==> config.mk <==
export PLATFORM = ihp-sg13g2
export DESIGN_NAME = ones_pattern_gen
export DESIGN_NICKNAME = d
export VERILOG_FILES = /design/src/rtl/ones_pattern_gen.sv
export SDC_FILE = /design/constraint.sdc
export NUM_CORES = 1
export LEC_CHECK = 0
export BUFFER_PORTS_ARGS = -buffer_cell sg13g2_buf_2
export CAP_MARGIN = 25
export CELL_PAD_IN_SITES_DETAIL_PLACEMENT = 1
export CELL_PAD_IN_SITES_GLOBAL_PLACEMENT = 1
export CORE_ASPECT_RATIO = 1.1
export CORE_MARGIN = 17
export CORE_UTILIZATION = 46
export CTS_BUF_LIST = sg13g2_buf_8 sg13g2_buf_16
export DETAILED_ROUTE_END_ITERATION = 10
export GPL_TIMING_DRIVEN = 1
export PLACE_DENSITY_LB_ADDON = 0.08
export SETUP_SLACK_MARGIN = 0.2
export SYNTH_ARGS = -nofsm -noshare
export SYNTH_HDL_FRONTEND = slang
export SYNTH_SLANG_ARGS = --single-unit
==> constraint.sdc <==
create_clock -name clk -period 2 [get_ports clk]
set_input_delay 0.3 -clock clk [delete_from_list [all_inputs] [get_ports clk]]
set_output_delay 0.3 -clock clk [all_outputs]
set_load 0.02 [all_outputs]
==> src/rtl/ones_pattern_gen.sv <==
// Streams every WIDTH-bit word of popcount k in ascending order, one word per accepted handshake.
// Latency: first word valid the cycle after start; one word per cycle while word_ready stays high.
// Backpressure: word, word_idx and word_last hold while word_valid is high and word_ready is low.
module ones_pattern_gen #(
    parameter int WIDTH = 8,
    parameter int CNT_W = 4,
    parameter int IDX_W = 8
) (
    input  logic             clk,
    input  logic             rst,
    input  logic             start,
    input  logic [CNT_W-1:0] k,
    output logic             busy,
    output logic             err,
    output logic             word_valid,
    input  logic             word_ready,
    output logic [WIDTH-1:0] word,
    output logic             word_last,
    output logic [IDX_W-1:0] word_idx
);

    localparam int EXT_W = WIDTH + 1;

    typedef enum logic {
        IDLE,
        RUN
    } state_t;

    state_t           state;
    logic [CNT_W-1:0] k_q;

    logic [EXT_W-1:0] x_ext;
    logic [EXT_W-1:0] c_ext;
    logic [EXT_W-1:0] r_ext;
    logic [EXT_W-1:0] diff_ext;
    logic [CNT_W-1:0] c_log2;
    logic [WIDTH-1:0] word_nxt;
    logic             handshake;

    // Lowest k bits set: the smallest word with popcount k.
    function automatic logic [WIDTH-1:0] first_word(input logic [CNT_W-1:0] kk);
        logic [EXT_W-1:0] one_hot;
        one_hot = EXT_W'(1) << kk;
        return WIDTH'(one_hot - EXT_W'(1));
    endfunction

    // Highest k bits set: the largest word with popcount k.
    function automatic logic [WIDTH-1:0] last_word(input logic [CNT_W-1:0] kk);
        return first_word(kk) << (CNT_W'(WIDTH) - kk);
    endfunction

    // Gosper's hack with one spare bit so the carry out of r is not lost.
    assign x_ext    = {1'b0, word};
    assign c_ext    = x_ext & (~x_ext + EXT_W'(1));
    assign r_ext    = x_ext + c_ext;
    assign diff_ext = r_ext ^ x_ext;

    // c is one-hot, so log2(c) is a plain priority encode and no divider is needed.
    always_comb begin
        c_log2 = '0;
        for (int i = 0; i < WIDTH; i++) begin
            if (c_ext[i]) begin
                c_log2 = CNT_W'(i);
            end
        end
    end

    assign word_nxt  = WIDTH'((diff_ext >> 2) >> c_log2) | r_ext[WIDTH-1:0];
    assign handshake = word_valid & word_ready;

    always_ff @(posedge clk) begin
        if (rst) begin
            state      <= IDLE;
            k_q        <= '0;
            busy       <= 1'b0;
            err        <= 1'b0;
            word_valid <= 1'b0;
            word_last  <= 1'b0;
            word       <= '0;
            word_idx   <= '0;
        end else begin
            err <= 1'b0;
            case (state)
                IDLE: begin
                    if (start) begin
                        if (k > CNT_W'(WIDTH)) begin
                            err <= 1'b1;
                        end else begin
                            state      <= RUN;
                            k_q        <= k;
                            busy       <= 1'b1;
                            word_valid <= 1'b1;
                            word       <= first_word(k);
                            word_idx   <= '0;
                            word_last  <= (k == '0) || (k == CNT_W'(WIDTH));
                        end
                    end
                end
                RUN: begin
                    if (handshake) begin
                        if (word_last) begin
                            // word and word_idx keep the final values for the consumer.
                            state      <= IDLE;
                            busy       <= 1'b0;
                            word_valid <= 1'b0;
                            word_last  <= 1'b0;
                        end else begin
                            word      <= word_nxt;
                            word_idx  <= word_idx + IDX_W'(1);
                            word_last <= (word_nxt == last_word(k_q));
                        end
                    end
                end
                default: begin
                    state <= IDLE;
                end
            endcase
        end
    end

endmodule

==> impl_results.md, run 1 <==
- Clock root cell: buf_8
- Drt pass-1 iters: 4
- Detail-routed via count per cell: 6.321
- Reg2reg end: word_last$_SDFFE_PP0P_
- Endpoints failing setup: 0
- Final period utilization: between 90% and 100%
- Most frequent cells in the layout: buf_1, buf_2, nor2_1, a21oi_1, tiehi
- Inserted Clock Buffers: 5
- Arr. time, crit path: between 1500 and 2000 ps
- Final number of max-transition violations: 0
- Layout cell share with drive strength beyond 1: 20.29%
- R2R Setup Slk: 100 ps
- # rows: 25
- Core Util, Final: 59.52%
- DP HPWL: 7249 um
- CTS Sinks: 24
- Largest family of logic cells by synthesized area: simple AND/OR/NAND/NOR gates
- Yosys reg bits: 24
- Via count: 2,617
- Worst Tran Pin Value: 300.0 ps
- Final instance area: 0.004941 mm^2
- Initial Util: 47.80%
- GRT Residual Overflow: 0
- CP endpoint kind: flop
- Setup tns final: 0 ps
- Status: completed
- Net count, final: between 400 and 500
- Top Ports: 28
- Die X: 122.6 um
- Top FF cell, synth: dfrbpq_1
- Most common cell after layout, fill and taps aside: buf_1
- Core box area: 0.008301 mm^2
- Post-synthesis cell count: 302
- Mapped Area: 0.003968 mm^2
- CTS hold repair buffers: 0
- Final ANT Viol Nets: 0
- Kind of critical path: flop to flop
- Syn. warnings: 1
- Multiplexer area fraction after synthesis: about 2.8%
- Leak: 187.3 nW
- Worst-Skew Late Latency: 140 ps
- PwrDens: 320.9 mW/mm^2
- Hold EP: k_q[0]$_SDFFE_PP0P_
- Xor/xnor share of the synthesized area: 4.390%
- CTS H-Tree Depth: 2
- Largest net degree at the start of global routing: 9
- Synthesized area per cell: 13.14 um^2
- Fmax: about 0.53 GHz
- VDD IR max: 0.003563 V
- GP Congestion: about 0.47
- Min cycle time layout: 1903 ps
- DRC Markers: 0
- Yosys cell types: 39
- Max-fanout violation count: 0
- WL per Instance: between 20 and 30 um
- Worst Skew: 2.876 ps
- First-pass GRT wire length: 15,390 um
- CP max FO: 7
- Hold_ws: 326.4 ps
- CTS clk-pin slew, worst paths: 30 ps
- Initial antenna violation count: 0
- Iteration-0 DRC Markers: 209
- Req. time, crit path: ~2000 ps
- Worst flop-to-flop path startpoint: word[1]$_SDFFE_PP0P_
- RSZ-0062 raised after global routing: yes
- Vias in the first global route: 2,411
- DP Area: between 0.004 and 0.005 mm^2
- Die footprint: 0.01611 mm^2
- CTS max path bufs: 2
- Synthesis-to-layout area growth: 24.51%
- CTS tree: done
- Min-delay src: rst
- Seq/Total Area, Yosys: around 30%
- Post-Route WL: 11,070 um
- Pre-CTS setup slack: between 70 and 80 ps
- N_taps: 0
- Hold Crit Depth: 2
- Compound-Gate Fraction of Synth Area: 21.08%
- Final Hold Viols: 0
- MaxCap Viol Count: 0
- Max-slew headroom: around 88%
- Startpoint Class: flop
- I/O Buffers: 27
- Filler cell count: 623
- Total GRT Usage: 8.226%
- R2R depth: 14
- Antenna diode count: 0
- Setup ws final: 97.34 ps
- Post-synthesis simple-gate area fraction: 33.43%
- Worst hold path type: input port to flop
- Die H: 131.4 um
## critical path: stages (launching register included)
cell,delay [ps]
dfrbpq_2,220
or2_1,130
buf_1,90
buf_2,120
nand2_1,110
a221oi_1,160
buf_2,130
buf_1,100
mux2_1,120
buf_1,80
nor2_1,40
mux2_2,150
nor2_1,30
or4_1,210
o21ai_1,90
## worst max path at each step
stage | depth (start not counted) | slack [ps] | endpoint | start
finish | 14 | 100 | word_last$_SDFFE_PP0P_ | word[1]$_SDFFE_PP0P_
global route | 13 | -4 | word[0]$_SDFFE_PP0P_ | word[4]$_SDFFE_PP0P_
CTS | 12 | 210 | word_last$_SDFFE_PP0P_ | word[4]$_SDFFE_PP0P_
detailed placement | 11 | 80 | word_last$_SDFFE_PP0P_ | word[1]$_SDFFE_PP0P_
global placement | 9 | 90 | word_last$_SDFFE_PP0P_ | word[4]$_SDFFE_PP0P_
floorplan | 11 | 210 | word_last$_SDFFE_PP0P_ | word[5]$_SDFFE_PP0P_
## cell type report
cell class              instances  area, um^2  area share [%]
clock buffers                   5       117.9           2.387
clock inverters                 3       16.33          0.3305
inverters                      14       76.20           1.542
multi-input cells             245        2502           50.64
flip-flops and latches         24        1187           24.02
tie cells                      24       174.2           3.526
repair buffers                 99       867.3           17.55
## flip-flops by register name (all words and copies together) (netlist names)
register and count:
err 1, k_q 4, state 1, word 8
word_idx 8, word_last 1, word_valid 1
## synth_stat cells, types with 2 or more instances
cell type | count | area share, %
xnor2_1 | 7 | 2.6
a221oi_1 | 12 | 4.4
nor2_1 | 42 | 7.7
xor2_1 | 5 | 1.8
a21oi_2 | 2 | 0.73
a21o_1 | 7 | 2.2
inv_1 | 14 | 1.9
nand2_1 | 23 | 4.2
or2_1 | 10 | 2.3
nand2b_1 | 8 | 1.8
dfrbpq_1 | 24 | 30
nor3_1 | 14 | 3.2
buf_2 | 3 | 0.69
mux2_1 | 5 | 2.3
o21ai_1 | 18 | 4.1
buf_8 | 4 | 2.4
buf_4 | 3 | 1.1
a21oi_1 | 36 | 8.2
nor2b_1 | 7 | 1.6
and4_1 | 3 | 1.1
and2_1 | 10 | 2.3
a22oi_1 | 5 | 1.4
buf_1 | 7 | 1.3
nor4_1 | 6 | 1.6
nor4_2 | 3 | 1.6
or4_1 | 2 | 0.73
nand3_1 | 10 | 2.3
## metal layers
layer | track usage, % | wire length [um]
Metal2 | 24.17 | 6208
Metal3 | 10.62 | 4192
Metal5 | 0 | 0
Metal4 | 0 | 669
## cells by family (layout without fill, tap and decap cells)
logic type      after synthesis  count (layout)
other cells                   1              24
mux                           6               6
xor+xnor                     12              12
buf+inv                      32             121
compound gates               80              80
simple gates                147             147
flops                        24              24
## repair_timing
item | in CTS | in global routing
gates cloned | 0 | 0
pin swaps | 15 | 26
resized for setup | 18 | 21
setup buffers | 24 | 20
setup endpoints to repair | 5 | 6
## stage by stage
step / total power, mW / cells
detailed placement: 1.117 / 362
global route: 1.669 / 414
floorplan: 1.024 / 325
global placement: 1.113 / 362
finish: 1.586 / 414
CTS: 1.489 / 394
## power by group
| group | switching (mW) | internal [mW] | total, mW |
|---|---|---|---|
| clock network | 0.127 | 0.189 | 0.316 |
| registers | 0.0230 | 0.680 | 0.703 |
| logic | 0.320 | 0.246 | 0.566 |
(Power assumes the default switching activity.)
==> run 2: changes to the inputs <==
--- a/config.mk
+++ b/config.mk
@@ -11,7 +11,7 @@
 export CELL_PAD_IN_SITES_GLOBAL_PLACEMENT = 1
 export CORE_ASPECT_RATIO = 1.1
 export CORE_MARGIN = 17
-export CORE_UTILIZATION = 46
+export CORE_UTILIZATION = 33
 export CTS_BUF_LIST = sg13g2_buf_8 sg13g2_buf_16
 export DETAILED_ROUTE_END_ITERATION = 10
 export GPL_TIMING_DRIVEN = 1
==> run 2 against run 1 <==
Final cell count decreased by 1.2%. Non-clock buffer count down 5. Clock power about the same. Clock-buffer cell count unchanged. Sequential power about the same. Fmax increased by 8.5%. Die area rose by 28%. Global-route usage fell by 1.9 points. Sequential share of layout area grew 0.50 points. Critical endpoint unchanged. Largest cell class unchanged. Highest routed layer unchanged.
==> impl_results.md, run 2 (synthesized netlist as in run 1, its figures left out) <==
- Status: completed
- Leak: 386.6 nW
- N_taps: 0
- Max-fanout violation count: 0
- Core box area: between 0.01 and 0.015 mm^2
- Sequential cell area: 0.001187 mm^2
- Die X: 138.6 um
- Dpl cells: 363
- DRC Markers: 0
- Drt pass-1 iters: 4
- Regs by FF count: word x8, word_idx x8, k_q x4
- Antenna diode count: 0
- Die H: 149.0 um
- DR WL Metal4: ~280 um
- Largest net degree at the start of global routing: 9
- Metal3 WL post-DR: 3974 um
- Post-Route WL: 9913 um
- PwrDens: 315.0 mW/mm^2
- Max incr delay on CP: 230 ps
- First-pass GRT wire length: 15,110 um
- Fmax: 0.5702 GHz
- Detail-routed via count per cell: 6.027
- Inserted Clock Buffers: 5
- CP Cell Sequence: buf_8 > inv_2 > a221oi_1 > buf_2 > buf_1 > nor3_2 > buf_2 > and2_1 > nor4_1 > nand4_1 > or4_1 > o21ai_1
- Total GRT Usage: 6.336%
- Kind of critical path: flop to flop
- Worst Tran Pin Value: around 300 ps
- Setup tns final: 0 ps
- Worst Skew: ~5.3 ps
- RSZ-0062 raised after global routing: yes
- Worst Path Buf+Inv: 5
- DP HPWL: between 7000 and 8000 um
- Core Util, Final: 42.40%
- Crit-path most repeated cell: buf_2
- Final number of max-transition violations: 0
- Endpoints failing setup: 0
- CP max FO: 7
- CP max stage cell: or4_1
- CTS Sinks: 24
- Clock root cell: buf_8
- Arr. time, crit path: 1770 ps
- Initial antenna violation count: 0
- Area of the multi-input gates: 0.002486 mm^2
- GRT Residual Overflow: 0
- Iteration-0 DRC Markers: between 100 and 150
- DP Area: 0.004333 mm^2
- WL per Instance: around 24 um
- Top Ports: 28
- Final period utilization: between 80% and 90%
- CTS tree: done
- Startpoint Class: flop
- Filler cell count: 892
- CTS max path bufs: 2
- Top delay family on crit path: simple AND/OR/NAND/NOR gates
- I/O Buffers: 27
- CTS H-Tree Depth: 2
- MaxCap Viol Count: 0
- CTS clk-pin slew, worst paths: 30 ps
- Worst-Skew Late Latency: 140 ps
- Final instance area: 0.004841 mm^2
- # rows: 29
- CTS hold repair buffers: 0
- Final Hold Viols: 0
- CP endpoint kind: flop
- GP Congestion: 0.4815
- Net count, final: between 400 and 500
- Layout cell share with drive strength beyond 1: 17.85%
- Synthesis-to-layout area growth: 21.99%
- Die footprint: 0.02065 mm^2
- VDD IR max: around 0.0018 V
- Post-route insts no fill: 409
- Via count: roughly 2,500
- Most common cell after layout, fill and taps aside: buf_1
- Metal2 WL: 5660 um
- Req. time, crit path: 2020 ps
- Min cycle time layout: 1754 ps
- Worst hold path type: input port to flop
- Initial Util: a little over a third
- Final ANT Viol Nets: 0
- Max-slew headroom: 87.89%
- Vias in the first global route: 2,362
- Most frequent cells in the layout: buf_1, nor2_1, buf_2, a21oi_1, tiehi
-- run 2: where the power goes --
group / internal (mW) / switching [mW]
combinational: 0.220 / 0.289
sequential: 0.680 / 0.0198
clock: 0.189 / 0.126
total: 1.09 / 0.435
-- run 2: what timing repair did --
action,in CTS,in global routing
setup buffers,11,27
resized for setup,9,19
pin swaps,7,20
setup endpoints to repair,4,6
-- run 2: path summary, 6_finish.rpt --
kind                            depth (start not counted)  slack [ps]                       end                     start
worst max register to register                         12         250    word_last$_SDFFE_PP0P_      word[1]$_SDFFE_PP0P_
worst min-delay path                                    2         320          state$_SDFF_PP0_                       rst
worst max-delay path                                   12         250    word_last$_SDFFE_PP0P_      word[1]$_SDFFE_PP0P_
worst min register to register                          2         330  word_idx[7]$_SDFFE_PP0P_  word_idx[7]$_SDFFE_PP0P_
-- run 2: through the flow --
| stage | setup WS (ps) | hold slack, ps | power [mW] |
|---|---|---|---|
| 2_1_floorplan | 206.3 | 315.4 | 1.024 |
| 3_3_place_gp | 134.8 | 321.6 | 1.127 |
| 3_5_place_dp | 86.60 | 333.3 | 1.122 |
| 4_1_cts | 214.0 | 313.2 | 1.466 |
| 5_1_grt | 115.9 | 318.6 | 1.608 |
| 6_report | 246.4 | 315.4 | 1.525 |
-- run 2: layout make-up --
| cell class | count | area share [%] |
|---|---|---|
| repair buffers | 94 | 16.15 |
| multi-input cells | 245 | 51.35 |
| clock buffers | 5 | 2.436 |
| tie cells | 24 | 3.598 |
| clock inverters | 3 | 0.3373 |
| flip-flops and latches | 24 | 24.51 |
| inverters | 14 | 1.612 |
-- run 2: layer usage --
layer / global-route usage (%) / vias up / share of wire, %
Metal2: 17.72 / 1142 / 57
Metal5: 0 / - / 0
Metal3: 8.808 / 52 / 40
Metal1: - / 1271 / -
Metal4: 0.06903 / 0 / 2.8
-- run 2: worst reg2reg max path, delay by kind of cell, from the launching register on --
kind | cells | stage delay, ps
flip-flops | 1 | 220
AND/OR/NAND/NOR | 5 | 640
AO/OA/AOI/OAI | 2 | 280
buffers and inverters | 5 | 490
==> run 3: changes to the inputs <==
--- a/config.mk
+++ b/config.mk
@@ -9,12 +9,11 @@
 export CAP_MARGIN = 25
 export CELL_PAD_IN_SITES_DETAIL_PLACEMENT = 1
 export CELL_PAD_IN_SITES_GLOBAL_PLACEMENT = 1
-export CORE_ASPECT_RATIO = 1.1
+export CORE_ASPECT_RATIO = 1.25
 export CORE_MARGIN = 17
 export CORE_UTILIZATION = 33
 export CTS_BUF_LIST = sg13g2_buf_8 sg13g2_buf_16
 export DETAILED_ROUTE_END_ITERATION = 10
-export GPL_TIMING_DRIVEN = 1
 export PLACE_DENSITY_LB_ADDON = 0.08
 export SETUP_SLACK_MARGIN = 0.2
 export SYNTH_ARGS = -nofsm -noshare
==> run 3 against run 2 <==
First-iteration DRC count decreased by 13%. Fmax down 1.5%. Core utilization is 0.16 points lower. Cell area down 0.37%. Global-route usage increased by 0.25 points. Clock power rose by 5%. Clock skew barely moved. Sequential cell count did not move. Highest routed layer unchanged.
==> impl_results.md, run 3 (synthesized netlist as in run 1, its figures left out) <==
- Status: completed
- Antenna diode count: 0
- First-pass GRT wire length: between 15,000 and 20,000 um
- GRT Residual Overflow: 0
- Worst-Skew Late Latency: 150 ps
- Worst hold path type: flop to flop
- I/O Buffers: 27
- Core box area: roughly 0.011 mm^2
- Setup tns final: 0 ps
- GP Congestion: 0.4693
- Most common cell after layout, fill and taps aside: buf_1
- Min cycle time layout: 1781 ps
- Final instance area: 0.004823 mm^2
- Total GRT Usage: under 10%
- Final ANT Viol Nets: 0
- Regs by FF count: word x8, word_idx x8, k_q x4
- Leak: 385.5 nW
- MaxCap Viol Count: 0
- Final Hold Viols: 0
- WL per Instance: 25.02 um
- PwrDens: 316.7 mW/mm^2
- Post-Route WL: 10,060 um
- DP HPWL: a little under 8000 um
- Core Util, Final: 42.24%
- RSZ-0062 raised after global routing: yes
- Area of the multi-input gates: between 0.002 and 0.003 mm^2
- Final period utilization: between 80 and 90%
- Worst Skew: 5.625 ps
- # rows: 31
- Initial antenna violation count: 0
- Inserted Clock Buffers: 5
- CTS clk-pin slew, worst paths: 40 ps
- Filler cell count: around 890
- Metal2 WL: 5788 um
- Sequential cell area: around 0.0012 mm^2
- Endpoints failing setup: 0
- Net count, final: 409
- Arr. time, crit path: 1800 ps
- Most frequent cells in the layout: buf_1, nor2_1, buf_2, a21oi_1, tiehi
- Layout cell share with drive strength beyond 1: a little under a fifth
- Die H: 156.6 um
- N_taps: 0
- DRC Markers: 0
- Max-fanout violation count: 0
- DP Area: about 0.0043 mm^2
- Post-route insts no fill: 402
- Largest net degree at the start of global routing: 9
- Fmax: 0.5616 GHz
- Die X: 132.1 um
- Startpoint Class: flop
- Dpl cells: approximately 360
- Worst Tran Pin Value: 312.5 ps
- Drt pass-1 iters: 4
- CP endpoint kind: flop
- Detail-routed via count per cell: 5.935
- Clock root cell: buf_8
- CTS H-Tree Depth: 2
- Via count: 2,386
- Synthesis-to-layout area growth: 21.54%
- VDD IR max: 0.003661 V
- CTS tree: done
- Metal3 WL post-DR: 3961 um
- Vias in the first global route: 2,337
- CTS max path bufs: 2
- Initial Util: 34.75%
- Max-slew headroom: 87.54%
- DR WL Metal4: slightly above 300 um
- Req. time, crit path: about 2000 ps
- Iteration-0 DRC Markers: 129
- Top Ports: 28
- Kind of critical path: flop to flop
- CTS Sinks: 24
- Die footprint: between 0.02 and 0.025 mm^2
- CP max FO: 5
- Final number of max-transition violations: 0
[run 3: path summary, 6_finish.rpt]
| path | start | to | slack, ps | cells past startpoint |
|---|---|---|---|---|
| max reg2reg | word[1]$_SDFFE_PP0P_ | word_last$_SDFFE_PP0P_ | 220 | 11 |
| max | word[1]$_SDFFE_PP0P_ | word_last$_SDFFE_PP0P_ | 220 | 11 |
| min | word_idx[3]$_SDFFE_PP0P_ | word_idx[3]$_SDFFE_PP0P_ | 340 | 2 |
| min reg2reg | word_idx[3]$_SDFFE_PP0P_ | word_idx[3]$_SDFFE_PP0P_ | 340 | 2 |
[run 3: layout make-up]
| type | instances | area share, % |
|---|---|---|
| inverters | 14 | 1.655 |
| multi-input cells | 245 | 52.22 |
| clock inverters | 3 | 0.3386 |
| flip-flops and latches | 24 | 24.60 |
| tie cells | 24 | 3.612 |
| clock buffers | 5 | 2.445 |
| repair buffers | 87 | 15.12 |
[run 3: power breakdown]
| group | internal [mW] | total, mW | switching (mW) |
|---|---|---|---|
| logic | 0.208 | 0.494 | 0.286 |
| registers | 0.680 | 0.702 | 0.0222 |
| clock network | 0.190 | 0.331 | 0.142 |
| total | 1.08 | 1.53 | 0.450 |
[run 3: per-layer routing]
metal   up-vias  GRT usage, %  share of wire, %
Metal2     1095         18.77                58
Metal1     1248             -                 -
Metal3       43         8.934                39
Metal4        0             0               3.1
Metal5        -             0                 0
[run 3: repair_timing]
action,in CTS,in global routing
gates cloned,0,0
pin swaps,7,18
hold buffers,0,0
gates resized for setup,9,20
setup buffers,9,24
setup endpoints to repair,6,6
[run 3: stage by stage]
step                      hold WS [ps]  setup WS [ps]  power [mW]
after floorplan                  315.4          206.3       1.024
after global placement           322.6          10.72       1.126
after detailed placement         338.6          102.4       1.122
after CTS                        348.1          200.4       1.472
after global routing             369.2          118.8       1.605
final                            343.5          219.5       1.527
[run 3: worst max-delay path: stages (launching register included)]
cell and delay [ps]:
dfrbpq_2 210, or2_1 140, nor4_2 210, buf_1 130, a21oi_2 90, o21ai_1 200
a221oi_1 120, buf_2 120, nor4_2 140, a221oi_1 60, or4_1 170, o21ai_1 80
